File: src/rtl/ps2_keyboard_rx.sv
// PS/2 keyboard receiver: frames device-to-host bytes and turns set-2 make/break
// sequences into single-cycle key strobes with prefix and typematic filtering.
module ps2_keyboard_rx #(
    parameter int TIMEOUT_CYCLES  = 50000,
    parameter bit SUPPRESS_REPEAT = 1'b1
) (
    input  logic       clk,
    input  logic       reset,
    input  logic       ps2_clk,
    input  logic       ps2_data,
    output logic [7:0] scancode,
    output logic       flagkey,
    output logic       extended,
    output logic       keyrelease,
    output logic       frame_err
);
    localparam int TW = $clog2(TIMEOUT_CYCLES + 1);

    typedef enum logic [1:0] {IDLE, DATA, PARITY, STOP} state_t;

    state_t        state, state_n;
    logic [1:0]    clk_sync, dat_sync;
    logic          clk_prev;
    logic          fall, din;
    logic [2:0]    bitcnt, bitcnt_n;
    logic [7:0]    shreg, shreg_n;
    logic          par, par_n;
    logic [TW-1:0] tcnt, tcnt_n;
    logic          brk_pend, brk_n, ext_pend, ext_n;
    logic          held_valid, hv_n;
    logic [7:0]    held_code, hc_n;
    logic [7:0]    sc_n;
    logic          ex_n, fk_n, kr_n, fe_n;

    // Synchronisers idle high so reset release never looks like a falling edge.
    always_ff @(posedge clk or posedge reset) begin
        if (reset) begin
            clk_sync <= 2'b11;
            dat_sync <= 2'b11;
            clk_prev <= 1'b1;
        end else begin
            clk_sync <= {clk_sync[0], ps2_clk};
            dat_sync <= {dat_sync[0], ps2_data};
            clk_prev <= clk_sync[1];
        end
    end

    assign fall = clk_prev & ~clk_sync[1];
    assign din  = dat_sync[1];

    always_ff @(posedge clk or posedge reset) begin
        if (reset) begin
            state      <= IDLE;
            bitcnt     <= '0;
            shreg      <= '0;
            par        <= 1'b0;
            tcnt       <= '0;
            brk_pend   <= 1'b0;
            ext_pend   <= 1'b0;
            held_valid <= 1'b0;
            held_code  <= '0;
            scancode   <= '0;
            extended   <= 1'b0;
            flagkey    <= 1'b0;
            keyrelease <= 1'b0;
            frame_err  <= 1'b0;
        end else begin
            state      <= state_n;
            bitcnt     <= bitcnt_n;
            shreg      <= shreg_n;
            par        <= par_n;
            tcnt       <= tcnt_n;
            brk_pend   <= brk_n;
            ext_pend   <= ext_n;
            held_valid <= hv_n;
            held_code  <= hc_n;
            scancode   <= sc_n;
            extended   <= ex_n;
            flagkey    <= fk_n;
            keyrelease <= kr_n;
            frame_err  <= fe_n;
        end
    end

    always_comb begin
        state_n  = state;
        bitcnt_n = bitcnt;
        shreg_n  = shreg;
        par_n    = par;
        brk_n    = brk_pend;
        ext_n    = ext_pend;
        hv_n     = held_valid;
        hc_n     = held_code;
        sc_n     = scancode;
        ex_n     = extended;
        fk_n     = 1'b0;
        kr_n     = 1'b0;
        fe_n     = 1'b0;

        if (state == IDLE || fall)
            tcnt_n = '0;
        else
            tcnt_n = tcnt + 1'b1;

        // Abort in the cycle the counter would reach TIMEOUT_CYCLES.
        if (state != IDLE && !fall && tcnt == TW'(TIMEOUT_CYCLES - 1)) begin
            state_n = IDLE;
            tcnt_n  = '0;
            fe_n    = 1'b1;
            brk_n   = 1'b0;
            ext_n   = 1'b0;
        end else if (fall) begin
            case (state)
                IDLE: begin
                    if (!din) begin
                        state_n  = DATA;
                        bitcnt_n = '0;
                    end
                end
                DATA: begin
                    shreg_n  = {din, shreg[7:1]};
                    bitcnt_n = bitcnt + 3'd1;
                    if (bitcnt == 3'd7)
                        state_n = PARITY;
                end
                PARITY: begin
                    par_n   = din;
                    state_n = STOP;
                end
                STOP: begin
                    state_n = IDLE;
                    if (!din || !((^shreg) ^ par)) begin
                        fe_n  = 1'b1;
                        brk_n = 1'b0;
                        ext_n = 1'b0;
                    end else if (shreg == 8'hF0) begin
                        brk_n = 1'b1;
                    end else if (shreg == 8'hE0) begin
                        ext_n = 1'b1;
                    end else if (brk_pend) begin
                        kr_n  = 1'b1;
                        brk_n = 1'b0;
                        ext_n = 1'b0;
                        if (held_valid && shreg == held_code)
                            hv_n = 1'b0;
                    end else begin
                        brk_n = 1'b0;
                        ext_n = 1'b0;
                        // Typematic repeats of the held key are swallowed.
                        if (!(SUPPRESS_REPEAT && held_valid && shreg == held_code)) begin
                            sc_n = shreg;
                            ex_n = ext_pend;
                            fk_n = 1'b1;
                            hc_n = shreg;
                            hv_n = 1'b1;
                        end
                    end
                end
                default: state_n = IDLE;
            endcase
        end
    end
endmodule

File: config.mk
export PLATFORM = ihp-sg13g2
export DESIGN_NAME = ps2_keyboard_rx
export DESIGN_NICKNAME = d
export VERILOG_FILES = /design/src/rtl/ps2_keyboard_rx.sv
export SDC_FILE = /design/constraint.sdc
export NUM_CORES = 1
export LEC_CHECK = 0
export BUFFER_PORTS_ARGS = -buffer_cell sg13g2_buf_2
export CORE_MARGIN = 22
export CORE_UTILIZATION = 53
export DETAILED_ROUTE_END_ITERATION = 12
export PLACE_DENSITY = 0.82
export SLEW_MARGIN = 30
export SYNTH_ARGS = -nofsm -noshare
export SYNTH_HDL_FRONTEND = slang
export SYNTH_SLANG_ARGS = --single-unit
File: constraint.sdc
create_clock -name clk -period 1.2 [get_ports clk]
set_input_delay 0.06 -clock clk [delete_from_list [all_inputs] [get_ports clk]]
set_output_delay 0.06 -clock clk [all_outputs]
set_load 0.02 [all_outputs]
==> impl_metrics.env <==
export IMPL_crit_fanout=8
export IMPL_cts_max_level=3
export IMPL_start_kind="register"
export IMPL_hold_viol=0
export IMPL_clock_sinks=50
export IMPL_die_w_um=134
export IMPL_start_util_pct=54.7
export IMPL_syn_inst=214
export IMPL_antenna_left=0
export IMPL_synth_flop_cell="dfrbpq_1"
export IMPL_worst_slew_pin_slew_ns=0.220
export IMPL_coreArea_um2=7760
export IMPL_yosysWarnings=1
export IMPL_worstPathCellList="xnor2_1 > xor2_1 > nor4_2 > mux2_2 > nand3b_1 > buf_8 > mux2_1"
export IMPL_boundaryPins=16
export IMPL_first_pass_iters=4
export IMPL_max_slew_margin_pct=91.2
export IMPL_antenna_found_initial=0
export IMPL_cp_top_family="simple AND/OR/NAND/NOR gates"
export IMPL_fin_total_pwr_mw=5.27
export IMPL_area_delta_synth_final_pct=20.5
export IMPL_ys_seq_elements=50
export IMPL_irDropWorstVdd_uv=8640
export IMPL_num_vias=1734
export IMPL_syn_avg_cell_area_um2=19.9
export IMPL_slew_violations=0
export IMPL_worst_setup_path_type="register to register"
export IMPL_hpwlAfterDp_um=4780
export IMPL_hp_class="register to register"
export IMPL_grt_max_degree=9
export IMPL_status="complete, but fails checks"
export IMPL_dieArea_um2=17800
export IMPL_drt_iter0_markers=60
export IMPL_grt_pass1_wl_um=10400
export IMPL_synth_fp_nets=218
export IMPL_cts_root_buffer_cell="buf_4"
export IMPL_finalWorstSetupSlack_ns=-0.0847
export IMPL_n_antenna_cell=0
export IMPL_hold_slack_ns=0.199
export IMPL_synth_area_um2=4250
export IMPL_cp_required_ns=1.31
export IMPL_wirelength_um=6450
export IMPL_grt_pass1_vias=1745
export IMPL_synth_distinct_cells=29
export IMPL_utilization_pct=66.0
export IMPL_place_gp_congestion=0.462
export IMPL_numCtsBuffers=9
export IMPL_die_h_um=134
export IMPL_worstPathArrival_ns=1.40
export IMPL_setup_tns_ns=-0.640
export IMPL_end_kind="register"
export IMPL_wl_per_cell_um=21.2
export IMPL_rsz0062_at_grt="yes"
export IMPL_cts_buffer_depth=2
export IMPL_track_usage_pct=5.23
export IMPL_floorplan_rows=23
export IMPL_num_tap_cells=0
export IMPL_cp_slowest_cell="dfrbpq_1"
export IMPL_clk_pin_slew_ns=0.05
export IMPL_vias_per_cell=5.70
export IMPL_cts_tree="built"
export IMPL_critPathMaxStageDelay_ns=0.20
export IMPL_p_leak_nw=196
export IMPL_ys_seq_area_share_pct=57.6
export IMPL_violations="negative setup slack"
export IMPL_fin_crit_sh_pct=107
export IMPL_portBuffers=15
export IMPL_drv_fanout=0
export IMPL_fmax_mhz=778
export IMPL_setup_viol=9
export IMPL_remaining_drc_errors=0
export IMPL_globalRouteOverflowTotal=0
export IMPL_period_minus_slack_ns=1.28
export IMPL_cp_buffers_inverters=1
export IMPL_cap_viol_max_count=0
export IMPL_clock_latency_ns=0.23
export IMPL_skew_ns=0.00801
export IMPL_layout_drive_gt1_share_pct=17.1
export IMPL_power_density_nw_per_um2=1030
export IMPL_layout_nets=303
## synth_stat cells (3+ instances only)
library cell  instances  area [um^2]
a21o_1                3         38.1
a21oi_1               5         45.4
a22oi_1               3         32.5
and2_1                7         63.5
dfrbpq_1             50         2450
inv_1                11         59.9
mux2_1               17          308
nand2_1              12         87.1
nand2b_1              5         45.4
nand3_1               8         72.6
nand4_1               4         43.5
nor2_1               26          189
nor3_1                6         54.4
nor4_1                5         54.4
o21ai_1               6         54.4
xnor2_1              14          203
xor2_1               17          247
## power by group
part           total (mW)  internal [mW]  switching (mW)
clock               0.664          0.301           0.363
combinational        1.57          0.823           0.747
sequential           3.03           2.81           0.223
## cells by family after synthesis
family | after synthesis | synth area share, %
simple gates | 82 | 17.2
flops | 50 | 57.6
xor+xnor | 31 | 10.6
compound gates | 18 | 4.35
mux | 18 | 7.73
buf+inv | 15 | 2.52
## layer usage
layer / routed length [um] / global-route usage (%) / up-vias
Metal1: - / - / 940
Metal5: 0 / 0 / -
Metal3: 2680 / 7.89 / 24
Metal4: 160 / 0 / 0
Metal2: 3610 / 13.8 / 770
## final timing paths
| kind | startpoint | end | slack, ns | depth (start not counted) |
|---|---|---|---|---|
| worst max-delay path | par$_DFFE_PP0P_ | held_code[4]$_DFFE_PP0P_ | -0.08 | 7 |
| worst min-delay path | clk_sync[0]$_DFF_PP1_ | clk_sync[1]$_DFF_PP1_ | 0.20 | 0 |
| worst max register to register | par$_DFFE_PP0P_ | held_code[4]$_DFFE_PP0P_ | -0.08 | 7 |
| worst min register to register | clk_sync[0]$_DFF_PP1_ | clk_sync[1]$_DFF_PP1_ | 0.20 | 0 |
| max in group asynchronous | reset | par$_DFFE_PP0P_ | 0.71 | 4 |
| min in group asynchronous | reset | tcnt[3]$_DFF_PP0_ | 0.21 | 2 |
## timing repair
| action | 4_1_cts | 5_1_grt |
|---|---|---|
| cloned | 0 | 0 |
| setup endpoints to repair | 11 | 15 |
| gates resized for setup | 2 | 8 |
| hold buffers | 2 | 0 |
| setup buffers | 2 | 10 |
| endpoints found under the hold margin | 2 | 0 |
| pin swaps | 1 | 12 |
## stage by stage
| step | std cells | area, um^2 | worst slack, ns |
|---|---|---|---|
| 2_1_floorplan | 214 | 4270 | -0.0287 |
| 3_3_place_gp | 276 | 4780 | -0.0163 |
| 3_5_place_dp | 276 | 4780 | -0.0587 |
| 4_1_cts | 295 | 5010 | -0.0661 |
| 5_1_grt | 304 | 5120 | -0.137 |
| 6_report | 304 | 5120 | -0.0847 |
## final cells by class
type,instances,area [um^2]
clock inverters,6,32.7
multi-input cells,149,1740
inverters,11,59.9
flip-flops and latches,50,2460
repair buffers,78,684
clock buffers,10,138
fillers,364,2640
## cells in the final DEF (no fill, tap or decap), types with 7 or more instances in the layout
cell      netlist  routed
buf_1           2      52
buf_2           1      20
buf_4           0      11
dfrbpq_1       50      43
dfrbpq_2        0       7
inv_1          11      17
mux2_1         17      17
nand2_1        12      12
nand3_1         8       8
nor2_1         26      26
xnor2_1        14      14
xor2_1         17      17
## registers in the layout, summed over array words and instances, names as in the netlist, 2 cells and up
register   flops
bitcnt         3
clk_sync       2
dat_sync       2
held_code      8
shreg          8
state          2
tcnt          16
No activity file was read; power rests on OpenSTA's default activity.
